**config.mk**
```make
export PLATFORM = asap7
export DESIGN_NAME = rr_grant_ctrl
export DESIGN_NICKNAME = d
export VERILOG_FILES = /design/src/rtl/rr_grant_ctrl.sv
export SDC_FILE = /design/constraint.sdc
export NUM_CORES = 1
export LEC_CHECK = 0
export BUFFER_PORTS_ARGS = -buffer_cell BUFx3_ASAP7_75t_R
export CORE_MARGIN = 1
export CORE_UTILIZATION = 54
export CORNER = TC
export CTS_CLUSTER_DIAMETER = 40
export DETAILED_ROUTE_END_ITERATION = 6
export MAX_ROUTING_LAYER = M5
export PLACE_DENSITY_LB_ADDON = 0.3
export SLEW_MARGIN = 30
export SYNTH_ARGS = -nofsm -noshare
export SYNTH_HDL_FRONTEND = slang
export SYNTH_SLANG_ARGS = --single-unit
```
**constraint.sdc**
```tcl
# times in ps, capacitances in fF
create_clock -name clk -period 311 [get_ports clk]
set_clock_uncertainty 5 [all_clocks]
set_input_delay 31.1 -clock clk [delete_from_list [all_inputs] [get_ports clk]]
set_output_delay 31.1 -clock clk [all_outputs]
set_load 2 [all_outputs]
```
**src/rtl/rr_grant_ctrl.sv**
```systemverilog
// rr_grant_ctrl: round-robin grant controller for one shared resource.
// Ports: clk, rst (sync, active-high); req/done per requester;
//   gnt (one-hot, registered), gnt_id (owner index), busy (in OWN),
//   timeout (forced-release pulse), state (FSM debug).
module rr_grant_ctrl #(
    parameter  int N_REQ    = 4,
    parameter  int MAX_HOLD = 16,
    localparam int ID_W     = $clog2(N_REQ)
) (
    input  logic             clk,
    input  logic             rst,
    input  logic [N_REQ-1:0] req,
    input  logic [N_REQ-1:0] done,
    output logic [N_REQ-1:0] gnt,
    output logic [ID_W-1:0]  gnt_id,
    output logic             busy,
    output logic             timeout,
    output logic [1:0]       state
);

    localparam int CNT_W = $clog2(MAX_HOLD) + 1;

    typedef enum logic [1:0] {
        IDLE = 2'b00,
        ARB  = 2'b01,
        OWN  = 2'b10,
        COOL = 2'b11
    } state_t;

    state_t state_q, state_d;

    logic [ID_W-1:0]  ptr_q, ptr_d;
    logic [CNT_W-1:0] cnt_q, cnt_d;
    logic [N_REQ-1:0] gnt_d;
    logic [ID_W-1:0]  gnt_id_d;
    logic             timeout_d;

    logic             found;
    logic [ID_W-1:0]  winner;
    logic [ID_W-1:0]  ix;

    logic own_done;
    logic own_drop;
    logic at_limit;
    logic release_own;

    // Rotating priority search: first set req bit at or after ptr_q.
    always_comb begin
        found  = 1'b0;
        winner = '0;
        ix     = '0;
        for (int i = 0; i < N_REQ; i++) begin
            int k;
            k = int'(ptr_q) + i;
            if (k >= N_REQ) k = k - N_REQ;
            ix = ID_W'(k);
            if (!found && req[ix]) begin
                found  = 1'b1;
                winner = ix;
            end
        end
    end

    // Release terms; only the owner's done/req bits matter.
    assign own_done    = done[gnt_id];
    assign own_drop    = !req[gnt_id];
    assign at_limit    = (cnt_q == CNT_W'(MAX_HOLD - 1));
    assign release_own = own_done || own_drop || at_limit;

    // State register
    always_ff @(posedge clk) begin
        if (rst) state_q <= IDLE;
        else     state_q <= state_d;
    end

    // Next-state logic
    always_comb begin
        state_d = state_q;
        case (state_q)
            IDLE: if (|req) state_d = ARB;
            ARB:  state_d = found ? OWN : IDLE;
            OWN:  if (release_own) state_d = COOL;
            COOL: state_d = IDLE;
            default: state_d = IDLE;
        endcase
    end

    // Output logic: next values of the registered outputs
    always_comb begin
        gnt_d     = gnt;
        gnt_id_d  = gnt_id;
        cnt_d     = cnt_q;
        ptr_d     = ptr_q;
        timeout_d = 1'b0;
        case (state_q)
            IDLE: ;
            ARB: begin
                if (found) begin
                    gnt_d    = N_REQ'(1) << winner;
                    gnt_id_d = winner;
                    cnt_d    = '0;
                end
            end
            OWN: begin
                if (release_own) begin
                    gnt_d     = '0;
                    // done and req-drop outrank the hold limit
                    timeout_d = !own_done && !own_drop;
                end else begin
                    cnt_d = cnt_q + CNT_W'(1);
                end
            end
            COOL: begin
                if (gnt_id == ID_W'(N_REQ - 1)) ptr_d = '0;
                else                             ptr_d = gnt_id + ID_W'(1);
            end
            default: ;
        endcase
    end

    always_ff @(posedge clk) begin
        if (rst) begin
            gnt     <= '0;
            gnt_id  <= '0;
            ptr_q   <= '0;
            cnt_q   <= '0;
            timeout <= 1'b0;
        end else begin
            gnt     <= gnt_d;
            gnt_id  <= gnt_id_d;
            ptr_q   <= ptr_d;
            cnt_q   <= cnt_d;
            timeout <= timeout_d;
        end
    end

    assign busy  = (state_q == OWN);
    assign state = state_q;

endmodule
```
==> impl_metrics.csv, run 1 <==
group,metric,value,unit
place,place_inst,158,
floorplanning,start_util,58.6,%
yosys,ys_warn_count,1,
timing,finalSetupViolCount,0,
timing,rsz0062_at_grt,"false",
power,p_leak,13.8,nW
clock_tree,cts_tree,"built",
finish,fin_util,71.2,%
clock_tree,clk_pin_slew,27,ps
setup_path,arrival,300,ps
clock_tree,numCtsBuffers,3,
finish,antenna_cells,0,
route,drtIter0Drc,39,
finish,fin_nets,140,
timing,hold_ws,13.4,ps
timing,period_needed,266,ps
yosys,synthArstFlopShare,0,%
floorplanning,die_x,6.92,µm
floorplanning,io_pins,20,
route,wl_per_cell,1.45,µm
floorplanning,rows,17,
floorplanning,die_h,6.92,µm
route,via_per_inst,6.10,
power,cellPowerDensity,8290,nW/µm²
route,drc,0,
yosys,seq_area_frac_synth,35.7,%
global_routing,grt.total_usage,8.27,%
setup_path,criticalPathCategory,"register to register",
global_routing,grt_max_degree,16,
route,drt-pass1-iter-count,4,
yosys,ys.flop_type,"DFFHQNx1",
outcome,status,"complete, no violations",
global_routing,gr-total-overflow,0,
yosys,ys_ff_latch,16,
clock_tree,cts_hold_buf,1,
yosys,synth_cell_types,30,
clock_tree,clock_sinks,16,
setup_path,crit_required,346,ps
place,hpwl,188,µm
place,place_ws,49.8,ps
clock_tree,htreeDepth,1,
yosys,synth_area,13.1,µm²
route,antenna_left,0,
place,portBuffers,19,
clock_tree,cts_resized,0,
flow_run,drv_cap,0,
finish,drive_above_1_share,37.5,%
timing,period_share,85.4,%
finish,area_delta_synth_final,21.5,%
clock_tree,cts_setup_buffers,0,
timing,finalSetupTns,0,ps
min_path,hold_class,"input pin to register",
setup_path,start_kind,"register",
clock_tree,cts-root-buf,"BUFx2",
setup_path,cp_max_fo,7,
place,gp_congestion,0.546,
floorplanning,die-area,47.9,µm²
clock_tree,clockBufferDepth,2,
setup_path,end_kind,"register",
yosys,synthCells,106,
yosys,syn_area_per_cell,0.123,µm²
route,vias,988,
power,ir_worst_vdd,3.50,mV
global_routing,first_global_vias,982,
timing,worst_pin_slew,69.0,ps
yosys,synth.net_count,116,
timing,relSlewSlack,78.4,%
timing,final.setup.worst_slack,45.5,ps
route,finalWirelength,235,µm
global_routing,grt_pass1_wl,409,µm
finish,final_area,15.9,µm²
clock_tree,insertion_delay,43,ps
timing,fmax,3.77,GHz
timing,hold_violations,0,
finish,finalNonFillerCells,162,
timing,finalMaxSlewViolations,0,
power,power,132,µW
floorplanning,core,22.3,µm²
place,place_area,15.6,µm²
[final cells by class]
class / instances / area, µm²
Fill cell: 130 / 6.42
Inverter: 25 / 1.21
Sequential cell: 16 / 4.67
Clock buffer: 3 / 0.219
Tap cell: 34 / 0.991
Timing Repair Buffer: 21 / 1.82
Multi-Input combinational cell: 63 / 6.98
[flip-flops by register name, indices dropped and copies added (netlist names)]
name	cells
gnt	4
state	2
ptr_q	2
timeout	1
cnt_q	5
gnt_id	2
[worst max-delay path, cell delays in order (launching register included)]
cell and delay [ps]:
DFFHQNx1 83, INVx4 14, AND4x1 18, OR4x1 60, AO21x2 40, AO222x2 43
[layer usage]
layer | vias up | GRT usage (%) | wire length, µm
M4 | 16 | 1.63 | 13
M3 | 58 | 12.0 | 109
M5 | 0 | 2.89 | 10
M1 | 411 | - | -
M7 | - | - | 0
M6 | 0 | - | 0
M2 | 503 | 14.6 | 101
[Yosys cell counts (2+ instances only)]
| master | instances | area, µm² |
|---|---|---|
| AO221x1 | 2 | 0.292 |
| OR4x1 | 2 | 0.204 |
| AO21x1 | 2 | 0.175 |
| OR3x1 | 3 | 0.262 |
| NOR2x1 | 6 | 0.525 |
| DFFHQNx1 | 16 | 4.67 |
| OR2x2 | 4 | 0.350 |
| OA211x2 | 4 | 0.467 |
| AND4x1 | 8 | 0.816 |
| INVx1 | 21 | 0.919 |
| AND3x1 | 2 | 0.175 |
| AO32x1 | 5 | 0.583 |
| INVx3 | 2 | 0.146 |
| NAND2x1 | 7 | 0.612 |
| AND2x2 | 5 | 0.437 |
| AOI21x1 | 3 | 0.350 |
[report_power, final]
group,internal (mW),switching (mW),total (mW)
combinational,0.0166,0.0180,0.0346
sequential,0.0650,0.00408,0.0690
clock,0.0101,0.0180,0.0281
[worst paths after layout]
| path | startpoint | endpoint | depth (start not counted) | slack [ps] |
|---|---|---|---|---|
| min | rst | gnt_id[0] | 3 | 13 |
| max reg2reg | gnt_id[0] | cnt_q[3] | 5 | 45 |
| min reg2reg | cnt_q[4] | cnt_q[4] | 1 | 45 |
| max | gnt_id[0] | cnt_q[3] | 5 | 45 |
[cell usage in the layout, fill, tap and decap left out, drive strengths merged]
cell type | synthesis | layout
AND2 | 6 | 6
AND3 | 2 | 2
AND4 | 8 | 8
AO21 | 3 | 3
AO22 | 1 | 1
AO221 | 2 | 2
AO222 | 1 | 1
AO31 | 1 | 1
AO32 | 5 | 5
AOI21 | 3 | 3
AOI211 | 1 | 1
BUF | 2 | 24
DFFHQN | 16 | 16
INV | 25 | 25
NAND2 | 7 | 7
NAND3 | 1 | 1
NOR2 | 6 | 6
OA211 | 4 | 4
OA222 | 1 | 1
OAI22 | 1 | 1
OR2 | 4 | 4
OR3 | 3 | 3
OR4 | 2 | 2
XOR2 | 1 | 1
[logic make-up after synthesis]
group	after synthesis	synth area share, %
AO/OA/AOI/OAI	23	23.0
XOR/XNOR	1	1.23
AND/OR/NAND/NOR	39	29.2
buffers and inverters	27	10.9
flip-flops	16	35.7
Power figures use the tool's default switching activity.
==> run 2, diff against run 1 <==
Settings changed: ABC_AREA from default to 1, CORE_UTILIZATION 54 to 58.
==> run 2 against run 1 <==
Compared with the run above:
- die area up 27%
- cell count increased by 48%
- area after synthesis grew 50%
- combinational power is 150% higher
- sequential share of layout area decreased by 9.7 points
- clock-buffer cell count unchanged
- total power is 41% higher
- sequential power grew 3.5%
- critical endpoint is now gnt[1]
- largest cell class unchanged
==> impl_metrics.csv, run 2 <==
group,metric,value,unit
finish,largest-register,"cnt_q",
clock_tree,htreeDepth,1,
finish,largest_register_ffs,5,
yosys,yosysMostFrequentCell,"INVx1",
finish,reg_top3,"cnt_q x5, gnt x4",
timing,relSlewSlack,77.3,%
yosys,ys.flop_type,"DFFHQNx1",
outcome,status,"complete, no violations",
clock_tree,cts-root-buf,"BUFx2",
floorplanning,die_h,7.81,µm
yosys,synth_top_cell_by_area,"DFFHQNx1",
route,wl_m3,191,µm
setup_path,criticalPathCategory,"register to register",
finish,drive_above_1_share,39.4,%
yosys,synth_area,19.6,µm²
setup_path,crit_required,336,ps
timing,finalMaxSlewViolations,0,
route,via_per_inst,6.04,
route,drc,0,
yosys,synthTopCellsByArea,"DFFHQNx1 24%, AOI21x1 9.5%, NAND2x1 8.0%, NOR2x1 8.0%, OAI21x1 7.7%",
finish,layout_common_cells,"31 x BUFx3, 21 x INVx1, 18 x NAND2x1",
finish,final_area,23.9,µm²
setup_path,cp-endpoint,"gnt[1]",
power,p_leak,21.7,nW
finish,area_delta_synth_final,21.9,%
setup_path,end_kind,"register",
floorplanning,rows,21,
power,power,186,µW
setup_path,startpoint,"ptr_q[0]",
timing,worst_pin_slew,72.6,ps
finish,fin_nets,210,
clock_tree,insertion_delay,43,ps
floorplanning,die_x,7.81,µm
setup_path,start_kind,"register",
finish,fin_util,72.8,%
yosys,ys_warn_count,1,
floorplanning,start_util,59.7,%
route,wl_per_cell,1.47,µm
flow_run,drv_cap,0,
yosys,synth_cell_types,30,
setup_path,reg2reg_slack,4,ps
clock_tree,clockBufferDepth,2,
setup_path,critPathMaxStageDelay,82,ps
setup_path,worst_path_most_repeated_cell,"OAI21x1",
floorplanning,die-area,61.0,µm²
timing,hold_violations,0,
finish,finalNonFillerCells,240,
place,place_area,22.5,µm²
setup_path,cpMaxStageDelayCell,"DFFHQNx2",
yosys,synth.net_count,173,
global_routing,grt_pass1_wl,558,µm
setup_path,crit_buf_inv,1,
global_routing,gr-total-overflow,0,
setup_path,path_cells,"BUFx6f -> XOR2x1 -> NOR2x2 -> OAI21x1 -> NAND2x1 -> OAI21x1 -> NOR2x1 -> OAI21x1 -> AOI21x1",
yosys,synth_common_cells,"21 x INVx1, 18 x NAND2x1, 18 x NOR2x1, 16 x AOI21x1, 16 x DFFHQNx1",
yosys,syn_area_per_cell,0.120,µm²
finish,antenna_cells,0,
finish,multi_input_area,13.3,µm²
floorplanning,io_pins,20,
route,drtIter0Drc,17,
clock_tree,clk_pin_slew,27,ps
place,place_inst,226,
finish,num-fill-cells,187,
global_routing,grt.total_usage,9.32,%
place,place_ws,0.209,ps
place,gp_congestion,0.551,
timing,finalSetupTns,0,ps
timing,final.setup.worst_slack,4.46,ps
timing,period_share,98.6,%
global_routing,grt_max_degree,12,
setup_path,reg2reg_from,"ptr_q[0]",
timing,hold_ws,3.16,ps
clock_tree,cts_tree,"built",
route,drt-pass1-iter-count,2,
route,finalWirelength,353,µm
yosys,seq_area_frac_synth,23.8,%
place,hpwl,286,µm
global_routing,first_global_vias,1321,
route,antenna_left,0,
timing,finalSetupViolCount,0,
yosys,yosys.area.top_type_share,23.8,%
setup_path,arrival,331,ps
setup_path,r2r_end,"gnt[1]",
timing,period_needed,307,ps
power,ir_worst_vdd,6.22,mV
clock_tree,numCtsBuffers,3,
finish,seq_area,4.68,µm²
place,portBuffers,19,
setup_path,path_depth,9,
route,vias,1450,
yosys,synthCells,163,
power,cellPowerDensity,7790,nW/µm²
setup_path,cp_max_fo,7,
min_path,hold_class,"input pin to register",
finish,final_common_cell,"BUFx3",
timing,fmax,3.26,GHz
setup_path,rr_worst_depth,9,
clock_tree,clock_sinks,16,
yosys,ys_ff_latch,16,
floorplanning,core,32.8,µm²
route,wl_m2,120,µm
setup_path,cp_top_family,"flip-flops",
yosys,synthArstFlopShare,0,%
timing,rsz0062_at_grt,"true",
clock_tree,cts_hold_buf,0,
route,dr_wl_m4,34,µm
## run 2: cell types whose count changed in the layout (fill, tap and decap cells not counted), moves of 6 or more
cell     before  now
NAND2x1       7   18
AND4x1        8    1
OAI21x1       0   13
NAND2x2       0    6
NOR2x2        0   12
OA21x2        0   10
NOR2x1        6   16
BUFx3        20   31
AOI21x1       3   16
## run 2: layout make-up
| cell class | count | share of cell area [%] |
|---|---|---|
| inverters | 28 | 5.93 |
| multi-input cells | 117 | 55.7 |
| clock buffers | 3 | 0.917 |
| flip-flops and latches | 16 | 19.6 |
| repair inverters | 1 | 0.244 |
| repair buffers | 33 | 12.5 |
| well taps | 42 | 5.13 |
## run 2: what timing repair did
item | 4_1_cts | 5_1_grt
gates resized for setup | 0 | 8
setup endpoints to repair | 0 | 8
setup buffers | 0 | 10
## run 2: cells by family after synthesis
kind of cell | Yosys count | synth area share (%)
xor+xnor | 5 | 4.25
flops | 16 | 23.8
simple gates | 69 | 38.0
compound gates | 43 | 25.0
buf+inv | 30 | 8.87
## run 2: routing by layer
layer,share of wire [%],GRT usage (%),vias up
M1,-,-,590
M2,34,16.0,769
M3,54,15.0,82
M4,9.6,2.57,9
M5,2.0,1.01,0
M6,0,-,0
M7,0,-,-
## run 2: power by group
part / leakage, nW / total (mW) / switching, mW / internal [mW]
sequential: 3.59 / 0.0714 / 0.00457 / 0.0669
combinational: 17.9 / 0.0860 / 0.0512 / 0.0349
clock: 0.205 / 0.0283 / 0.0182 / 0.0101
## run 2: worst min path at each step
stage / cells past startpoint / end / slack (ps) / from
2_1_floorplan: 2 / state[0] / 46 / rst
3_3_place_gp: 2 / cnt_q[2] / 54 / rst
3_5_place_dp: 2 / cnt_q[3] / 54 / rst
4_1_cts: 2 / cnt_q[3] / 3 / rst
5_1_grt: 2 / cnt_q[2] / 3 / rst
6_report: 2 / cnt_q[3] / 3 / rst
## run 2: worst register-to-register path, delay by kind of cell (launching register included)
kind	cells	stage delay (ps)
flops	1	82
compound gates	4	68
simple gates	3	69
buf+inv	1	34
xor+xnor	1	36
==> run 3, diff against run 2 <==
Settings changed: RECOVER_POWER from default to 50.
Clock period 311 ps to 350 ps, I/O delays scaled along.
==> run 3 against run 2 <==
Compared with the run above:
- clock power rose by 9.2%
- critical endpoint is now cnt_q[2]
- non-clock buffer count fell by 13
- sequential power decreased by 11%
- global-route usage up 0.38 points
- largest cell class unchanged
- worst setup slack better by 30 ps
- largest power group unchanged
==> impl_metrics.csv, run 3 (synthesized netlist as in run 2, its figures left out) <==
group,metric,value,unit
timing,finalMaxSlewViolations,0,
clock_tree,cts_setup_buffers,0,
floorplanning,io_pins,20,
route,wl_m3,167,µm
flow_run,drv_cap,0,
finish,fin_nets,196,
finish,area_delta_synth_final,14.5,%
place,hpwl,281,µm
global_routing,gr-total-overflow,0,
clock_tree,htreeDepth,1,
floorplanning,die-area,61.0,µm²
global_routing,first_global_vias,1349,
route,drc,0,
timing,hold_violations,0,
timing,worst_pin_slew,74.7,ps
setup_path,cpMaxStageDelayCell,"DFFHQNx1",
timing,relSlewSlack,76.6,%
timing,rsz0062_at_grt,"false",
clock_tree,clock_sinks,16,
floorplanning,rows,21,
clock_tree,cts-root-buf,"BUFx2",
min_path,hold_class,"input pin to register",
setup_path,crit_required,378,ps
setup_path,cp_max_fo,11,
power,swShare,39.4,%
power,comb_power_share,42.0,%
place,portBuffers,19,
clock_tree,cts_resized,0,
route,antenna_left,0,
power,power.share.clock,19.0,%
timing,period_share,90.3,%
finish,reg_top3,"cnt_q x5, gnt x4",
clock_tree,cts_tree,"built",
floorplanning,die_h,7.81,µm
finish,layout_common_cells,"23 x INVx1, 18 x NOR2x1, 18 x NAND2x1",
finish,antenna_cells,0,
clock_tree,clk_pin_slew,28,ps
global_routing,grt_pass1_wl,585,µm
clock_tree,numCtsBuffers,3,
route,drt-pass1-iter-count,2,
global_routing,grt_max_degree,12,
global_routing,grt.total_usage,9.69,%
route,wl_m2,131,µm
outcome,status,"complete, no violations",
power,cellPowerDensity,7250,nW/µm²
timing,period_needed,316,ps
setup_path,critPathMaxStageDelay,64,ps
setup_path,cp_top_family,"simple AND/OR/NAND/NOR gates",
floorplanning,start_util,59.7,%
route,finalWirelength,331,µm
power,ir_worst_vdd,5.00,mV
setup_path,criticalPathCategory,"register to register",
place,place_area,22.2,µm²
setup_path,crit_buf_inv,3,
finish,largest-register,"cnt_q",
setup_path,path_cells,"BUFx3 -> NOR2x1 -> NOR2x2 -> NOR2x2 -> NAND2x2 -> NAND3x2 -> INVx4 -> NOR2x2 -> INVx4 -> NAND2x1 -> AOI21x1",
timing,finalSetupViolCount,0,
clock_tree,clockBufferDepth,2,
route,wl_per_cell,1.46,µm
timing,hold_ws,7.26,ps
place,gp_congestion,0.545,
power,p_seq_share,39.0,%
power,internal-power,98.4,µW
timing,finalSetupTns,0,ps
setup_path,worst_path_most_repeated_cell,"NOR2x2",
route,via_per_inst,6.13,
setup_path,end_kind,"register",
power,p_leak,18.7,nW
timing,fmax,3.17,GHz
setup_path,start_kind,"register",
setup_path,arrival,344,ps
route,dr_wl_m4,25,µm
floorplanning,core,32.8,µm²
clock_tree,insertion_delay,43,ps
power,p_switching,64.0,µW
route,vias,1391,
finish,largest_register_ffs,5,
finish,drive_above_1_share,32.4,%
route,drtIter0Drc,23,
finish,final_area,22.4,µm²
floorplanning,die_x,7.81,µm
finish,final_common_cell,"INVx1",
clock_tree,cts_hold_buf,0,
[run 3: cell types whose count changed in the layout (fill, tap and decap cells not counted), moves of 2 or more]
cell	change
BUFx3	-19
BUFx2	+8
INVx2	-3
INVx1	+2
NOR2x1	+2
NOR2x2	-2
[run 3: worst paths after layout]
path / start / to / slack (ps) / cells past startpoint
worst max register to register: ptr_q[0] / cnt_q[2] / 34 / 11
worst max-delay path: ptr_q[0] / cnt_q[2] / 34 / 11
worst min register to register: state[0] / state[0] / 57 / 1
worst min-delay path: rst / cnt_q[4] / 7 / 2
[run 3: cell type report]
type / instances / area, µm²
Clock buffer: 4 / 0.335
Fill cell: 201 / 10.4
Inverter: 28 / 1.37
Multi-Input combinational cell: 117 / 13.2
Sequential cell: 16 / 4.67
Tap cell: 42 / 1.22
Timing Repair Buffer: 20 / 1.63
[run 3: stage by stage]
step | setup WS, ps | std cells | total power, mW | util, %
after CTS | 36.8 | 227 | 0.165 | 68.8
after global placement | 41.0 | 223 | 0.134 | 67.8
after floorplan | 56.5 | 163 | 0.123 | -
after detailed placement | 35.6 | 223 | 0.135 | 67.8
final | 34.1 | 227 | 0.162 | 68.4
after global routing | 18.9 | 227 | 0.168 | 68.4
[run 3: layer usage]
metal / up-vias / global-route usage [%] / part of all wire [%]
M1: 562 / - / -
M2: 761 / 17.6 / 40
M3: 59 / 15.0 / 50
M4: 9 / 2.50 / 7.6
M5: 0 / 0.865 / 2.1
M6: 0 / - / 0
M7: - / - / 0
[run 3: power groups by stage]
stage / clock [mW] / sequential [mW] / combinational, mW
final: 0.0309 / 0.0633 / 0.0682
after floorplan: 0 / 0.0657 / 0.0570
after CTS: 0.0316 / 0.0635 / 0.0694
after detailed placement: 0 / 0.0659 / 0.0692
after global routing: 0.0333 / 0.0636 / 0.0714
after global placement: 0 / 0.0659 / 0.0682
